**src/rtl/mlp_pkg.sv**
```systemverilog
// mlp_pkg: shared MLP feature-vector defaults and loader assembly states,
// also used by the classifier wrapper.
package mlp_pkg;
   localparam int N_FEAT_DEF = 21;
   localparam int FEAT_W_DEF = 4;
   typedef enum logic {FILL, STALL} fill_state_e;
endpackage

```
**src/rtl/mlp_vec_reg.sv**
```systemverilog
// mlp_vec_reg: skid-free holding register for a completed feature vector.
// o_valid stays up through a consume cycle when a new vector loads in the same cycle.
module mlp_vec_reg
   import mlp_pkg::*;
#(
   parameter int W = N_FEAT_DEF * FEAT_W_DEF
)(
   input  logic         clk,
   input  logic         rst_n,
   input  logic         i_load,
   input  logic [W-1:0] i_data,
   input  logic         i_ready,
   output logic         o_valid,
   output logic [W-1:0] o_data
);
   logic         r_valid;
   logic [W-1:0] r_data;
   always_ff @(posedge clk or negedge rst_n)
      if (!rst_n) begin
         r_valid <= 1'b0;
         r_data  <= '0;
      end else begin
         r_valid <= i_load | (r_valid & ~i_ready);
         if (i_load) r_data <= i_data;
      end
   assign o_valid = r_valid;
   assign o_data  = r_data;
endmodule

```
**src/rtl/mlp_feature_loader.sv**
```systemverilog
// mlp_feature_loader: assembles a serial feature stream into one parallel
// vector per frame for the classifier, with sof-based resynchronisation.
module mlp_feature_loader
   import mlp_pkg::*;
#(
   parameter int N_FEAT = N_FEAT_DEF,
   parameter int FEAT_W = FEAT_W_DEF
)(
   input  logic                     clk,
   input  logic                     rst_n,
   input  logic                     in_valid,
   output logic                     in_ready,
   input  logic [FEAT_W-1:0]        in_feat,
   input  logic                     in_sof,
   output logic                     vec_valid,
   input  logic                     vec_ready,
   output logic [N_FEAT*FEAT_W-1:0] vec,
   output logic                     err_sync,
   output logic [15:0]              frame_cnt
);
   localparam int IW = N_FEAT > 1 ? $clog2(N_FEAT) : 1;
   localparam int VW = N_FEAT * FEAT_W;
   fill_state_e   r_state;
   logic [IW-1:0] r_idx;
   logic [VW-1:0] r_asm;
   logic          r_err;
   logic [15:0]   r_cnt;
   logic          w_acc, w_free, w_last, w_xfer;
   logic [IW-1:0] w_slot;
   logic [VW-1:0] w_asm;
   assign in_ready = r_state == FILL;
   assign w_acc    = in_valid & in_ready;
   assign w_free   = ~vec_valid | vec_ready;
   assign w_slot   = in_sof ? '0 : r_idx;
   assign w_last   = w_acc & (w_slot == IW'(N_FEAT - 1));
   // a stalled assembly and a just-completed one both leave through the same path
   assign w_xfer   = w_free & (w_last | (r_state == STALL));
   always_comb begin
      w_asm = r_asm;
      if (w_acc) w_asm[w_slot*FEAT_W +: FEAT_W] = in_feat;
   end
   always_ff @(posedge clk or negedge rst_n)
      if (!rst_n) begin
         r_state <= FILL;
         r_idx   <= '0;
         r_asm   <= '0;
         r_err   <= 1'b0;
         r_cnt   <= '0;
      end else begin
         r_asm   <= w_asm;
         r_err   <= w_acc & in_sof & (r_idx != '0);
         r_cnt   <= r_cnt + {15'd0, w_xfer};
         if (w_acc) r_idx <= w_last ? '0 : w_slot + 1'b1;
         r_state <= ((w_last | (r_state == STALL)) & ~w_free) ? STALL : FILL;
      end
   mlp_vec_reg #(.W(VW)) u_vec_reg (
      .clk     (clk),
      .rst_n   (rst_n),
      .i_load  (w_xfer),
      .i_data  (w_asm),
      .i_ready (vec_ready),
      .o_valid (vec_valid),
      .o_data  (vec)
   );
   assign err_sync  = r_err;
   assign frame_cnt = r_cnt;
endmodule

```
**config.mk**
```make
export PLATFORM = asap7
export DESIGN_NAME = mlp_feature_loader
export DESIGN_NICKNAME = d
export VERILOG_FILES = /design/src/rtl/mlp_pkg.sv /design/src/rtl/mlp_vec_reg.sv /design/src/rtl/mlp_feature_loader.sv
export SDC_FILE = /design/constraint.sdc
export NUM_CORES = 1
export LEC_CHECK = 0
export ABC_AREA = 1
export BUFFER_PORTS_ARGS = -buffer_cell BUFx2_ASAP7_75t_R
export CAP_MARGIN = 10
export CORE_AREA = 2.5 2.5 23.9 24.1
export CORNER = BC
export CTS_CLUSTER_DIAMETER = 8
export DETAILED_ROUTE_END_ITERATION = 10
export DIE_AREA = 0 0 26.4 26.6
export GPL_ROUTABILITY_DRIVEN = 0
export MAX_ROUTING_LAYER = M5
export PLACE_DENSITY = 0.54
export SETUP_SLACK_MARGIN = 10.0
export SLEW_MARGIN = 20
export SYNTH_ARGS = -nofsm -noshare
export SYNTH_HDL_FRONTEND = slang
export SYNTH_HIERARCHICAL = 1
export SYNTH_MINIMUM_KEEP_SIZE = 0
export SYNTH_SLANG_ARGS = --single-unit
```
**constraint.sdc**
```tcl
# times in ps, capacitances in fF
create_clock -name clk -period 250 [get_ports clk]
set_clock_uncertainty 15 [all_clocks]
set_input_delay 25 -clock clk [delete_from_list [all_inputs] [get_ports clk]]
set_output_delay 25 -clock clk [all_outputs]
set_load 1 [all_outputs]
```
**asap7_excerpts/config.mk**
```make
# Excerpt of asap7/config.mk
# The design's config.mk overrides what is set with ?=.
export DONT_USE_CELLS          = *x1p*_ASAP7* *xp*_ASAP7*
export DONT_USE_CELLS          += SDF* ICG*
export IO_PLACER_H             ?= M4
export IO_PLACER_V             ?= M5
export MIN_ROUTING_LAYER       ?= M2
export MIN_CLK_ROUTING_LAYER   ?= M4
export MAX_ROUTING_LAYER       ?= M7
```
**asap7_excerpts/tech.lef**
```lef
# Excerpt of asap7/lef/asap7_tech_1x_201209.lef
LAYER M2
  TYPE ROUTING ;
  DIRECTION HORIZONTAL ;
  WIDTH 0.018 ;
  PITCH 0.045 0.036 ;
END M2
LAYER M3
  TYPE ROUTING ;
  DIRECTION VERTICAL ;
  PITCH 0.036 ;
  WIDTH 0.018 ;
END M3
LAYER M4
  TYPE ROUTING ;
  DIRECTION HORIZONTAL ;
  PITCH 0.048 ;
  WIDTH 0.024 ;
END M4
LAYER M5
  TYPE ROUTING ;
  DIRECTION VERTICAL ;
  PITCH 0.048 ;
  WIDTH 0.024 ;
END M5
LAYER M6
  TYPE ROUTING ;
  DIRECTION HORIZONTAL ;
  PITCH 0.064 ;
  WIDTH 0.032 ;
END M6
LAYER M7
  TYPE ROUTING ;
  DIRECTION VERTICAL ;
  PITCH 0.064 ;
  WIDTH 0.032 ;
  TYPE ROUTING ;
  DIRECTION VERTICAL ;
END M7
# Excerpt of asap7/lef/asap7sc7p5t_28_R_1x_220121a.lef
SITE asap7sc7p5t
  CLASS CORE ;
  SIZE 0.054 BY 0.270 ;
END asap7sc7p5t
```
**asap7_excerpts/setRC.tcl**
```tcl
# Excerpt of asap7/setRC.tcl
# kohm/um and fF/um, for estimates until the routed wires are extracted.
set_layer_rc -layer M2 -resistance 4.62311E-02 -capacitance 1.84542E-01
set_layer_rc -layer M3 -resistance 3.63251E-02 -capacitance 1.53955E-01
set_layer_rc -layer M4 -resistance 2.03083E-02 -capacitance 1.89434E-01
set_layer_rc -layer M5 -resistance 1.93005E-02 -capacitance 1.71593E-01
set_layer_rc -layer M6 -resistance 1.18619E-02 -capacitance 1.76146E-01
set_layer_rc -layer M7 -resistance 1.25311E-02 -capacitance 1.47030E-01
set_wire_rc -signal -resistance 3.23151E-02 -capacitance 1.73323E-01
set_wire_rc -clock -resistance 5.13971E-02 -capacitance 1.44549E-01
```
**asap7_excerpts/cells.lib**
```liberty
/* Parts of the Liberty data used for synthesis and timing (excerpt, values as in the source).
   Cells: for some kinds of gate, the type with the most total area after synthesis of the first
   run. It also covers part of the worst setup path after synthesis of the first run. Delay tables
   are given for some arcs of that path. Where several tables fit an arc's edges, the slowest sets
   its delay; tables that set no delay on this path are left out. Units and nominal conditions, the
   same in each file, are given once. Everything else is left out. */
/* asap7/lib/NLDM/asap7sc7p5t_AO_RVT_FF_nldm_211120.lib.gz */
library (asap7sc7p5t_AO_RVT_FF_nldm_211120) {
  delay_model : table_lookup;
  capacitive_load_unit (1,ff);
  leakage_power_unit : "1pW";
  time_unit : "1ps";
  voltage_unit : "1V";
  input_threshold_pct_fall : 50;
  input_threshold_pct_rise : 50;
  nom_temperature : 0;
  nom_voltage : 0.77;
  output_threshold_pct_fall : 50;
  output_threshold_pct_rise : 50;
  slew_lower_threshold_pct_fall : 10;
  slew_lower_threshold_pct_rise : 10;
  slew_upper_threshold_pct_fall : 90;
  slew_upper_threshold_pct_rise : 90;
  operating_conditions (PVT_0P77V_0C) {
    process : 1;
    temperature : 0;
    voltage : 0.77;
  }
  lu_table_template (delay_template_7x7_x1) {
    variable_1 : input_net_transition;
    variable_2 : total_output_net_capacitance;
  }
  cell (AO21x2_ASAP7_75t_R) {
    area : 0.10206;
    pin (Y) {
      direction : output;
      function : "(A1 * A2) + (B)";
      timing () {
        related_pin : "A1";
        timing_sense : positive_unate;
        timing_type : combinational;
        cell_fall (delay_template_7x7_x1) {
          index_1 ("5, 10, 20, 40, 80, 160, 320");
          index_2 ("1.44, 2.88, 5.76, 11.52, 23.04, 46.08, 92.16");
          values ( \
            "17.4642, 19.9547, 24.0612, 31.2954, 44.8881, 71.6422, 124.978", \
            "18.8676, 21.3542, 25.482, 32.7247, 46.3245, 73.0782, 126.416", \
            "22.0523, 24.496, 28.6071, 35.6786, 49.2784, 76.0168, 129.349", \
            "27.2385, 29.7824, 33.9619, 41.2392, 54.9537, 81.4505, 134.983", \
            "34.4954, 37.1322, 41.4537, 48.817, 62.4868, 89.2844, 142.636", \
            "44.6912, 47.6139, 52.1209, 59.649, 73.3879, 100.202, 153.628", \
            "60.3212, 63.6325, 68.6304, 76.3654, 90.4122, 117.071, 170.518" \
          );
        }
      }
    }
    pin (A1) {
      direction : input;
      capacitance : 0.619635;
    }
    pin (A2) {
      direction : input;
      capacitance : 0.635558;
    }
    pin (B) {
      direction : input;
      capacitance : 0.635811;
    }
  }
}
/* asap7/lib/NLDM/asap7sc7p5t_INVBUF_RVT_FF_nldm_220122.lib.gz */
library (asap7sc7p5t_INVBUF_RVT_FF_nldm_211120) {
  lu_table_template (delay_template_7x7_x1) {
    variable_1 : input_net_transition;
    variable_2 : total_output_net_capacitance;
  }
  cell (BUFx6f_ASAP7_75t_R) {
    area : 0.1458;
    pin (Y) {
      direction : output;
      function : "A";
      timing () {
        related_pin : "A";
        timing_sense : positive_unate;
        timing_type : combinational;
        cell_fall (delay_template_7x7_x1) {
          index_1 ("5, 10, 20, 40, 80, 160, 320");
          index_2 ("2.88, 5.76, 11.52, 23.04, 46.08, 92.16, 184.32");
          values ( \
            "11.6621, 13.293, 16.0337, 20.8956, 30.1405, 48.369, 84.7359", \
            "13.3651, 14.9841, 17.745, 22.5971, 31.841, 50.0699, 86.4332", \
            "16.4406, 18.0847, 20.795, 25.6444, 34.9128, 53.1437, 89.5148", \
            "20.8547, 22.59, 25.426, 30.38, 39.6808, 57.9089, 94.2168", \
            "27.0463, 28.9333, 31.9833, 37.1106, 46.4456, 64.7215, 101.006", \
            "35.7222, 37.8226, 41.1084, 46.4533, 55.8543, 74.0139, 110.301", \
            "48.2373, 50.5824, 54.2681, 60.1279, 69.7688, 87.9994, 124.265" \
          );
        }
      }
    }
    pin (A) {
      direction : input;
      capacitance : 1.33316;
    }
  }
  cell (INVx1_ASAP7_75t_R) {
    area : 0.04374;
    leakage_power () {
      value : 32.6162;
    }
    pin (Y) {
      direction : output;
      function : "!A";
    }
    pin (A) {
      direction : input;
      capacitance : 0.683716;
    }
  }
}
/* asap7/lib/NLDM/asap7sc7p5t_OA_RVT_FF_nldm_211120.lib.gz */
library (asap7sc7p5t_OA_RVT_FF_nldm_211120) {
  lu_table_template (delay_template_7x7_x1) {
    variable_1 : input_net_transition;
    variable_2 : total_output_net_capacitance;
  }
  cell (OAI21x1_ASAP7_75t_R) {
    area : 0.11664;
    leakage_power () {
      value : 91.5746;
    }
    pin (Y) {
      direction : output;
      function : "(!A1 * !A2) + (!B)";
      timing () {
        related_pin : "B";
        timing_sense : negative_unate;
        timing_type : combinational;
        when : "(!A1 * A2)";
        cell_rise (delay_template_7x7_x1) {
          index_1 ("5, 10, 20, 40, 80, 160, 320");
          index_2 ("0.72, 1.44, 2.88, 5.76, 11.52, 23.04, 46.08");
          values ( \
            "4.5153, 5.54415, 7.57303, 11.4357, 19.1459, 34.3898, 64.7947", \
            "5.77036, 7.0775, 9.24196, 13.1404, 20.8487, 36.113, 66.6582", \
            "7.50921, 9.28714, 12.1151, 16.6274, 24.3531, 39.5391, 69.91", \
            "9.86958, 12.2873, 16.1448, 22.1334, 31.2917, 46.626, 77.0045", \
            "13.2078, 16.3835, 21.5228, 29.6533, 41.9807, 60.5372, 91.1939", \
            "17.9193, 22.0923, 29.0096, 39.9201, 56.6237, 81.5074, 118.539", \
            "24.5461, 30.0234, 39.1347, 53.7712, 76.0547, 110.118, 159.793" \
          );
        }
      }
    }
    pin (A1) {
      direction : input;
      capacitance : 1.23921;
    }
    pin (A2) {
      direction : input;
      capacitance : 1.07892;
    }
    pin (B) {
      direction : input;
      capacitance : 1.37889;
    }
  }
}
/* asap7/lib/NLDM/asap7sc7p5t_SIMPLE_RVT_FF_nldm_211120.lib.gz */
library (asap7sc7p5t_SIMPLE_RVT_FF_nldm_250407) {
  cell (NAND2x1_ASAP7_75t_R) {
    area : 0.08748;
    cell_leakage_power : 73.0228;
    leakage_power () {
      value : 73.0228;
    }
    pin (Y) {
      direction : output;
      function : "(!A) + (!B)";
    }
    pin (A) {
      direction : input;
      capacitance : 1.07898;
    }
    pin (B) {
      direction : input;
      capacitance : 1.08055;
    }
  }
  cell (NOR2x1_ASAP7_75t_R) {
    area : 0.08748;
    cell_leakage_power : 45.8729;
    leakage_power () {
      value : 45.8729;
    }
    pin (Y) {
      direction : output;
      function : "(!A * !B)";
    }
    pin (A) {
      direction : input;
      capacitance : 1.08944;
    }
    pin (B) {
      direction : input;
      capacitance : 1.10419;
    }
  }
}
/* asap7/lib/NLDM/asap7sc7p5t_SEQ_RVT_FF_nldm_220123.lib */
library (asap7sc7p5t_SEQ_RVT_FF_nldm_220123) {
  cell (DFFASRHQNx1_ASAP7_75t_R) {
    area : 0.37908;
    leakage_power () {
      value : 190.671;
    }
    pin (QN) {
      direction : output;
      function : "IQN";
    }
    pin (CLK) {
      direction : input;
      capacitance : 0.503152;
    }
    pin (D) {
      direction : input;
      capacitance : 0.623429;
    }
    pin (RESETN) {
      direction : input;
      capacitance : 0.802909;
    }
    pin (SETN) {
      direction : input;
      capacitance : 1.16446;
    }
    ff (IQN,IQNN) {
      clear : "!SETN";
      clocked_on : "CLK";
      next_state : "!D";
      preset : "!RESETN";
    }
  }
}
```
Use of the excerpt's cells after synthesis of the first run
Instances and area
  DFFASRHQNx1: number 192, area 72.783 µm²
  OAI21x1: number 107, area 12.480 µm²
  NAND2x1: number 139, area 12.160 µm²
  INVx1: number 137, area 5.992 µm²
  NOR2x1: number 52, area 4.549 µm²
  AO21x2: number 7, area 0.714 µm²
  BUFx6f: number 4, area 0.583 µm²
  other types (29): number 232, area 26.536 µm²
  total: number 870, area 135.798 µm²

Slew, load and delay along the worst setup path after synthesis of the first run
OpenSTA, ideal clock, no wires.
Start of the path
  kind: flip-flop to flip-flop
  launch clock arrival: 0.0 ps
Arc by arc
  DFFASRHQNx1: arc CLK -> QN, edges rise -> fall, slew at the input 0.0 ps, fanout 1, output load 1.33 fF, arc delay 38.3 ps
  BUFx6f: arc A -> Y, edges fall -> fall, slew at the input 18.3 ps, fanout 9, output load 8.23 fF, arc delay 18.7 ps
  AND2x4: arc A -> Y, edges fall -> fall, slew at the input 10.7 ps, fanout 2, output load 3.30 fF, arc delay 16.5 ps
  NOR2x2: arc B -> Y, edges fall -> rise, slew at the input 7.7 ps, fanout 3, output load 4.35 fF, arc delay 10.8 ps
  NOR2x2: arc B -> Y, edges rise -> fall, slew at the input 16.5 ps, fanout 3, output load 2.73 fF, arc delay 10.5 ps
  XOR2x2: arc A -> Y, edges fall -> fall, slew at the input 15.9 ps, fanout 5, output load 8.53 fF, arc delay 32.5 ps
  NAND2x2: arc B -> Y, edges fall -> rise, slew at the input 25.6 ps, fanout 9, output load 10.69 fF, arc delay 26.0 ps
  NOR2x2: arc B -> Y, edges rise -> fall, slew at the input 37.8 ps, fanout 9, output load 6.32 fF, arc delay 20.5 ps
  AO21x2: arc A1 -> Y, edges fall -> fall, slew at the input 24.5 ps, fanout 1, output load 2.04 fF, arc delay 24.3 ps
  NAND2x2: arc A -> Y, edges fall -> rise, slew at the input 9.9 ps, fanout 2, output load 1.70 fF, arc delay 9.7 ps
  NAND2x1: arc B -> Y, edges rise -> fall, slew at the input 11.2 ps, fanout 1, output load 1.38 fF, arc delay 8.1 ps
  OAI21x1: arc B -> Y, edges fall -> rise, slew at the input 11.5 ps, fanout 1, output load 0.62 fF, arc delay 5.8 ps
End of the path
  arrival: 221.7 ps
  required time: 219.7 ps
  slack: -2.0 ps

==> run summary, run 1 <==
The run finished, with violations left. The checks that failed: negative setup slack. Before antenna repair, the detailed router went through 3 iterations. The clock net in this run drives a total of 192 sinks. In this run the power density over the cells is 21200 nW/um^2. The internal power component came out at 2.53 mW. The post-route non-filler standard cell count came out at 1442.

The die is 26.6 microns tall. The HPWL after detailed placement is 2410 microns. In this run the remaining antenna-violating nets after routing total 0. The maximum number of pins on one net before global-route repair came out at 42. The worst setup path is launched from a flip-flop. The cell taking the most area after synthesis is DFFASRHQNx1. The number of failing setup endpoints in the final timing report is 18. The leakage power came out at 103 nW. STA classifies the critical path endpoint as a flip-flop. The number of cells in the design after placement is 1368.

The net switching component of the power came out at 1.12 mW. The core outline area came out at 455 sq um. The count of yosys warnings during synthesis came out at 33. 0 antenna diodes ended up in the layout. IR analysis of the VDD net gives a maximum drop of 8.47 mV. The number of storage elements in the synthesis netlist is 192. The H-tree was split into 4 levels.

The number of instances in the synthesized netlist is 870. TritonCTS built the clock tree. The total wire length came out at 3160 microns.

STA puts the critical path data arrival time at 291 ps. The number of clock buffers inserted by TritonCTS came out at 17. In this run the most used layer during global routing was M2.

For this configuration, the core starts out at a cell density of 29.8%. The count of nets after finishing is 1281. The setup path with the least slack is of type flip-flop to flip-flop. After synthesis the cells add up to 136 sq um. The maximum single-stage delay on the critical path came out at 46 ps. The power share of the sequential group came out at 42.9%. The smallest clock period supported by the final layout is computed as 254 ps.

The critical path goes through BUFx3 > NAND3x1 > NOR2x1 > AOI21x1 > NOR2x2 > BUFx24 > NAND2x1 > OAI21x1. In this run the horizontal extent of the chip is 26.4 microns. The post-route setup TNS is -27.8 ps.

The transition time at the pin with the least slew margin is 130 ps. The total overflow reported by the global router is 0. The number of endpoints with negative hold slack in the final report was 0. The share of flip-flops with an asynchronous set or reset came out at 100%. Among all flip-flop cells after synthesis, the most frequent one is DFFASRHQNx1.

The sequential element share of the synthesized area is 53.6%. The number of library cell types mapped by synthesis came out at 36. The global-route M2 utilization is 12.8%. The switching share of power is 30.8%.

The worst-path maximum fanout came out at 41. The global-route wire length before repair came out at 4820 microns. The M4 routing resource usage after global routing came out at 2.42%. The final routed wire length divided by cell count came out at 2.19 microns.

The number of top-level pins came out at 112. Row generation in the floorplan step produced 79 rows. The via count of the first global-routing pass is 8012. The slowest stage of the critical path belongs to the cell DFFASRHQNx1.

The post-layout worst setup margin came out at -3.96 ps. In the routed design, unresolved DRC markers number 0. The required time of the critical path is 287 ps. OpenSTA, run right after detailed placement, puts the worst setup slack at -2.04 ps. The floorplan die area is 702 sq um. The average footprint of a synthesized cell came out at 0.156 sq um. The relative contribution of the clock network to total power is 32.4%. The all-layer global routing usage is 7.10%. The final total power came out at 3.65 mW. The count of max-cap constraint violations came out at 0.

The fmax came out at 3.94 GHz. The number of max-slew violations in the final report is 0. On the final layout, the worst hold slack is 4.27 ps. The number of buffers on the longest clock path is 2. Ranked by total cell area, the synthesized netlist is headed by DFFASRHQNx1 (54%), OAI21x1 (9.2%), NAND2x1 (9.0%). The part of the total power dissipated in combinational logic came out at 24.7%. The root buffer cell is BUFx8.

The worst relative slew slack is 59.3%. The M3 usage in global routing is 10.3%. The total number of vias came out at 8913. The average vias per placed instance came out at 6.18.

The number of DRC markers in iteration 0 came out at 145. The number of buffers added on ports is 111. The path type of the worst min-delay path is primary input to flip-flop.

From synthesis to final layout, the design area changed by 26.9%. The top cell type by area accounts for 53.6% of the synthesized area. The share of final-layout standard cells stronger than drive strength 1 came out at 29.0%. Setup repair after global routing could not meet its margin everywhere.

The clock-pin slew on the worst setup and hold paths is 13 ps. Dividing the final minimum period by the clock period gives 102%. For the worst-skew pair, the clock arrives at the later sink with an insertion delay of 63 ps.
-- cells in the final DEF (no fill, tap or decap), drive strengths merged, types with 2 or more instances in the layout --
| cell | n |
|---|---|
| AND2 | 11 |
| AND3 | 17 |
| AND4 | 7 |
| AND5 | 4 |
| AO21 | 38 |
| AOI21 | 23 |
| BUF | 243 |
| DFFASRHQN | 192 |
| INV | 152 |
| NAND2 | 154 |
| NAND3 | 9 |
| NOR2 | 62 |
| NOR3 | 6 |
| OA21 | 34 |
| OA211 | 2 |
| OAI21 | 107 |
| OR4 | 16 |
| TIEHI | 192 |
| XOR2 | 12 |
-- power groups by stage --
stage | clock [mW] | combinational (mW) | sequential, mW
2_1_floorplan | 0 | 0.629 | 1.57
3_3_place_gp | 0 | 0.851 | 1.59
3_5_place_dp | 0 | 0.856 | 1.59
4_1_cts | 1.20 | 0.886 | 1.57
5_1_grt | 1.24 | 0.957 | 1.58
6_report | 1.18 | 0.900 | 1.57
-- critical path: cells and delay by family (launching register included) --
kind	cells	cell delay, ps
buffers and inverters	2	49
and+or+nand+nor	4	76
AOI/OAI and AO/OA	2	27
DFF	1	46
-- Yosys cell counts, types with 2 or more instances --
cell and instances:
BUFx12f 5, AND5x1 4, INVx1 137, BUFx3 16, XOR2x2 12, AO21x2 7
AND2x2 10, TIEHIx1 2, NAND2x2 15, NOR2x1 52, OR4x1 16, DFFASRHQNx1 192
AND3x1 17, NAND2x1 139, AOI21x1 23, BUFx2 6, OA21x2 34, NAND3x1 8
NOR2x2 9, OAI21x1 107, AO21x1 31, BUFx6f 4, AND4x1 6, NOR3x1 5
OA211x2 2
-- layer usage --
metal / vias to the layer above / wire (microns) / part of all wire (%)
M4: 73 / 265 / 8.4
M5: 0 / 66 / 2.1
M7: - / 0 / 0
M2: 5121 / 1350 / 43
M3: 361 / 1480 / 47
M1: 3358 / - / -
M6: 0 / 0 / 0
-- cell type report --
type,count,area (sq um)
fillers,2214,283
flip-flops and latches,192,72.8
multi-input cells,505,54.3
repair buffers,224,19.2
tie cells,192,8.40
inverters,140,6.28
clock buffers,19,5.72
well taps,158,4.61
clock inverters,12,1.02
-- registers in the layout (all words and copies together), names as in the netlist --
| register | count |
|---|---|
| frame_cnt | 16 |
| r_idx | 5 |
| u_vec_reg/o_data | 84 |
| r_state | 1 |
| u_vec_reg/o_valid | 1 |
| r_asm | 84 |
| err_sync | 1 |
-- cells by family after synthesis --
| family | count (synthesis) | share of synthesized area, % |
|---|---|---|
| AOI/OAI and AO/OA | 205 | 16.5 |
| DFF | 192 | 53.6 |
| and+or+nand+nor | 286 | 20.9 |
| xor gates and xnor gates | 13 | 1.54 |
| other | 2 | 0.0644 |
| buffers and inverters | 172 | 7.44 |
-- stage by stage --
step           cell area (sq um)  utilization [%]
6_report                     172             37.9
5_1_grt                      172             37.9
4_1_cts                      170             37.3
3_5_place_dp                 160             35.3
3_3_place_gp                 160             35.3
2_1_floorplan                144                -
-- timing repair --
item,CTS,global route
setup buffers,6,15
endpoints found under the setup margin,50,103
cloned,1,0
hold buffers,21,0
resized for setup,9,21
hold endpoints to repair,97,0
pin swaps,5,12
-- final timing paths --
| path | slack, ps | end | cells past startpoint | start |
|---|---|---|---|---|
| max in group asynchronous | 152 | r_asm[16] | 5 | rst_n |
| min reg2reg | 23 | r_asm[54] | 1 | r_asm[54] |
| min in group asynchronous | 5 | r_asm[8] | 5 | rst_n |
| min | 4 | r_idx[4] | 5 | in_valid |
| max reg2reg | -4 | u_vec_reg/o_data[75] | 8 | r_idx[0] |
| max | -4 | u_vec_reg/o_data[75] | 8 | r_idx[0] |
Power figures use the tool's default switching activity.
==> inputs of run 2 (changes only) <==
--- a/config.mk
+++ b/config.mk
@@ -8,11 +8,11 @@
 export ABC_AREA = 1
 export BUFFER_PORTS_ARGS = -buffer_cell BUFx2_ASAP7_75t_R
 export CAP_MARGIN = 10
-export CORE_AREA = 2.5 2.5 23.9 24.1
+export CORE_AREA = 2.5 2.5 24.3 24.5
 export CORNER = BC
 export CTS_CLUSTER_DIAMETER = 8
 export DETAILED_ROUTE_END_ITERATION = 10
-export DIE_AREA = 0 0 26.4 26.6
+export DIE_AREA = 0 0 26.8 27
 export GPL_ROUTABILITY_DRIVEN = 0
 export MAX_ROUTING_LAYER = M5
 export PLACE_DENSITY = 0.54
@@ -20,6 +20,4 @@
 export SLEW_MARGIN = 20
 export SYNTH_ARGS = -nofsm -noshare
 export SYNTH_HDL_FRONTEND = slang
-export SYNTH_HIERARCHICAL = 1
-export SYNTH_MINIMUM_KEEP_SIZE = 0
 export SYNTH_SLANG_ARGS = --single-unit
==> run summary, run 2 <==
Setup repair after global routing could not meet its margin everywhere. The final-layout fill cell count came out at 2332 (+5.3%). The share of final-layout standard cells stronger than drive strength 1 came out at 30.6% (+1.6 points). The cell area after placement came out at 165 sq um (+2.8%). TritonCTS built the clock tree. The top cell types in the final layout, fill and taps aside, are DFFASRHQNx1 (192), TIEHIx1 (192), INVx1 (183), BUFx2 (137), NOR2x1 (91). The source-to-sink clock delay at the later pin of the worst-skew pair came out at 67 ps (+4 ps).

The worst voltage drop across the vdd grid is 8.91 mV (+5.2%). The xor/xnor cell area share of the yosys netlist came out at 2.28% (+0.75 points). The row count is 80 (+1.3%). The floorplan die width is 26.8 microns (+1.5%). Among all stages on the critical path, the largest delay is contributed by DFFASRHQNx1.

The number of failing setup endpoints in the final timing report came to 12 (-6). The global-route wire length before repair is 5140 microns (+6.6%). The simple-gate portion of the synthesized area is 20.1% (-0.81 points). The transition time at the pin with the least slew margin came out at 156 ps (+25.8 ps). The endpoint arrival time on the critical path came out at 284 ps (-7 ps). The sequential cell area in the final layout came out at 72.8 sq um (unchanged). The power density over cell area is 17700 nW/um^2 (-16%). The kind of end point of the critical path is a flip-flop.

The number of instances in the synthesized netlist came out at 976 (+12%). The number of top-level pins came out at 112 (unchanged). The initial standard-cell utilization of the core is 29.9% (+0.062 points). The number of clock buffers inserted by TritonCTS is 17 (unchanged). The total number of vias is 9585 (+7.5%). The number of buffers on the longest clock path is 2 (unchanged). The count of TritonRoute iterations in the first routing pass came out at 4 (+1). The root buffer cell is BUFx8. The commonest cells after synthesis are DFFASRHQNx1 (192), INVx1 (188), NOR2x1 (121), AO21x1 (85), NAND2x1 (85). The core outline area is 470 sq um (+3.3%). The post-route non-filler standard cell count is 1558 (+8.0%).

The total wire length came out at 3430 microns (+8.7%). The sequential element share of the synthesized area came to 51.8% (-1.8 points). The flow ran to the end, but the final reports show violations. The final critical-path required period came to 253 ps (-1.40 ps). The required time of the critical path came out at 281 ps (-6 ps). The maximum single-stage delay on the critical path came out at 54 ps (+8 ps). The total overflow reported by the global router is 0 (unchanged). The footprint of the multi-input gates is 60.4 sq um (+11%). The clock-pin slew on the worst setup and hold paths came out at 11 ps (about the same).

The number of endpoints with negative hold slack in the final report was 0 (unchanged). The M3 usage in global routing came to 11.1% (+0.83 points). The via count of the first global-routing pass came to 8682 (+8.4%). The floorplan die area came to 724 sq um (+3.0%). The average footprint of a synthesized cell came out at 0.144 sq um (-7.7%). The count of nets after finishing came out at 1395 (+8.9%).

The area of all placed cells without fillers was 184 sq um (+6.7%). The M4 routing resource usage after global routing is 2.18% (-0.24 points). After synthesis, the largest family of logic cells by area is simple AND/OR/NAND/NOR gates. The level count of the clock H-tree came to 4 (unchanged). The checks that failed: negative setup slack. The number of cells in the design after placement came out at 1459 (+6.7%).

The post-synthesis to final-layout area growth came out at 30.8%. The die boundary height is 27 microns (+1.5%). The post-layout worst setup margin is -2.56 ps (+1.40 ps). The remaining antenna violation count after routing is 0 (unchanged). The average vias per placed instance came to 6.15 (-0.47%). The maximum number of pins on one net before global-route repair is 50 (+19%). The core utilization of the finished layout is 39.1% (+1.2 points). The number of antenna cells inserted is 0 (unchanged). The number of DRC markers in iteration 0 is 227 (+57%). The number of clock sinks seen by CTS came out at 192 (unchanged). The number of storage elements in the synthesis netlist came out at 192 (unchanged). The global-route M2 utilization came out at 13.0% (+0.27 points). The fraction of post-synthesis cell area in the top cell type by area came out at 51.8% (-1.8 points). The fmax is 3.96 GHz (+0.55%). The number of buffers added on ports is 111 (unchanged). The remaining routing DRC violations is 0 (unchanged). The critical path in this run is classified as flip-flop to flip-flop.

The worst relative slew slack is 51.3% (-8.1 points). The pre-CTS worst setup slack was -0.655 ps (+1.38 ps). The share of flip-flops with an asynchronous set or reset was 100% (unchanged). The leakage power was 104 nW (+0.51%). After global routing, the most crowded layer is M2. The most used standard cell by instance count after synthesis is DFFASRHQNx1.

The number of library cell types mapped by synthesis is 32 (-11%). The compound-gate portion of the synthesized area is 17.3% (+0.84 points). The count of max-cap constraint violations came out at 0 (unchanged). The HPWL after detailed placement came out at 2500 microns (+3.6%).

Walking the worst path, the cells encountered are BUFx3 > AND2x4 > NAND3x2 > OAI21x1 > BUFx3 > AND2x4 > BUFx6f > BUFx12f > OAI21x1 > NAND2x1. The worst-path maximum fanout is 11 (-73%). Summed over all instances, the cell type with the most area after synthesis is DFFASRHQNx1. The final critical-path share of the clock period came out at 101% (-0.56 points). The critical path startpoint category is a flip-flop. The final routed wire length divided by cell count came to 2.20 microns (+0.62%). The mapped cell area is 141 sq um (+3.5%). The number of max-slew violations in the final report is 0 (unchanged). The worst hold slack after final layout is 2.02 ps (-2.25 ps). The min-delay analysis places its worst path in the category primary input to flip-flop. Yosys attributes the largest share of cell area to DFFASRHQNx1 (52%), NOR2x1 (7.5%), OAI21x1 (6.0%).

The adder-cell share of the synthesized area came out at 0% (unchanged). The all-layer global routing usage is 7.44% (+0.34 points). The count of yosys warnings during synthesis is 1 (-97%).

For this run, the leading register cell type out of synthesis is DFFASRHQNx1.
==> run 2: final timing paths <==
kind / startpoint / endpoint / slack [ps] / cells after the start
worst min register to register: r_asm[10] / r_asm[10] / 22 / 1
max in group asynchronous: rst_n / u_vec_reg.o_data[44] / 147 / 5
worst max-delay path: r_idx[1] / u_vec_reg.o_data[51] / -3 / 10
worst max register to register: r_idx[1] / u_vec_reg.o_data[51] / -3 / 10
worst min-delay path: in_feat[3] / r_asm[43] / 2 / 6
min in group asynchronous: rst_n / u_vec_reg.o_data[19] / 5 / 5
==> run 2: kinds of logic (layout without fill, tap and decap cells) <==
group           count (synthesis)  count (layout)
other cells                     1             192
flops                         192             192
compound gates                231             231
xor+xnor                       20              20
buf+inv                       232             462
simple gates                  300             301
==> run 2: what timing repair did <==
action	CTS	global route
setup buffers	21	18
hold buffers	24	0
hold endpoints to repair	78	0
pin swaps	53	33
gates resized for setup	56	57
setup endpoints to repair	134	156
gates cloned	3	3
==> run 2: power breakdown <==
group | switching, mW | internal [mW]
sequential | 0.0974 | 1.22
clock | 0.485 | 0.745
combinational | 0.391 | 0.316
total | 0.973 | 2.28
==> run 2: metal layers <==
metal	wire, microns	vias up
M7	0	-
M6	0	0
M5	107	0
M1	-	3617
M3	1670	398
M4	235	94
M2	1420	5476
==> run 2: worst max-delay path, delay by kind of cell (launching register included) <==
family / cells / cell delay, ps
flip-flops: 1 / 54
buffers and inverters: 4 / 72
AND/OR/NAND/NOR: 4 / 51
AO/OA/AOI/OAI: 2 / 36
==> run 2: stage by stage <==
step	setup TNS (ps)	total power, mW
final	-16.5	3.26
after global placement	-0.551	2.00
after floorplan	-149	1.80
after CTS	0	3.27
after global routing	-515	3.37
after detailed placement	-0.655	2.00
==> run 2: cell type report <==
type	instances	area share, %
Timing Repair Buffer	239	12.0
Clock buffer	24	3.48
Tie cell	192	4.57
Tap cell	160	2.54
Inverter	192	4.66
Clock inverter	7	0.325
Multi-Input combinational cell	552	32.9
Sequential cell	192	39.6
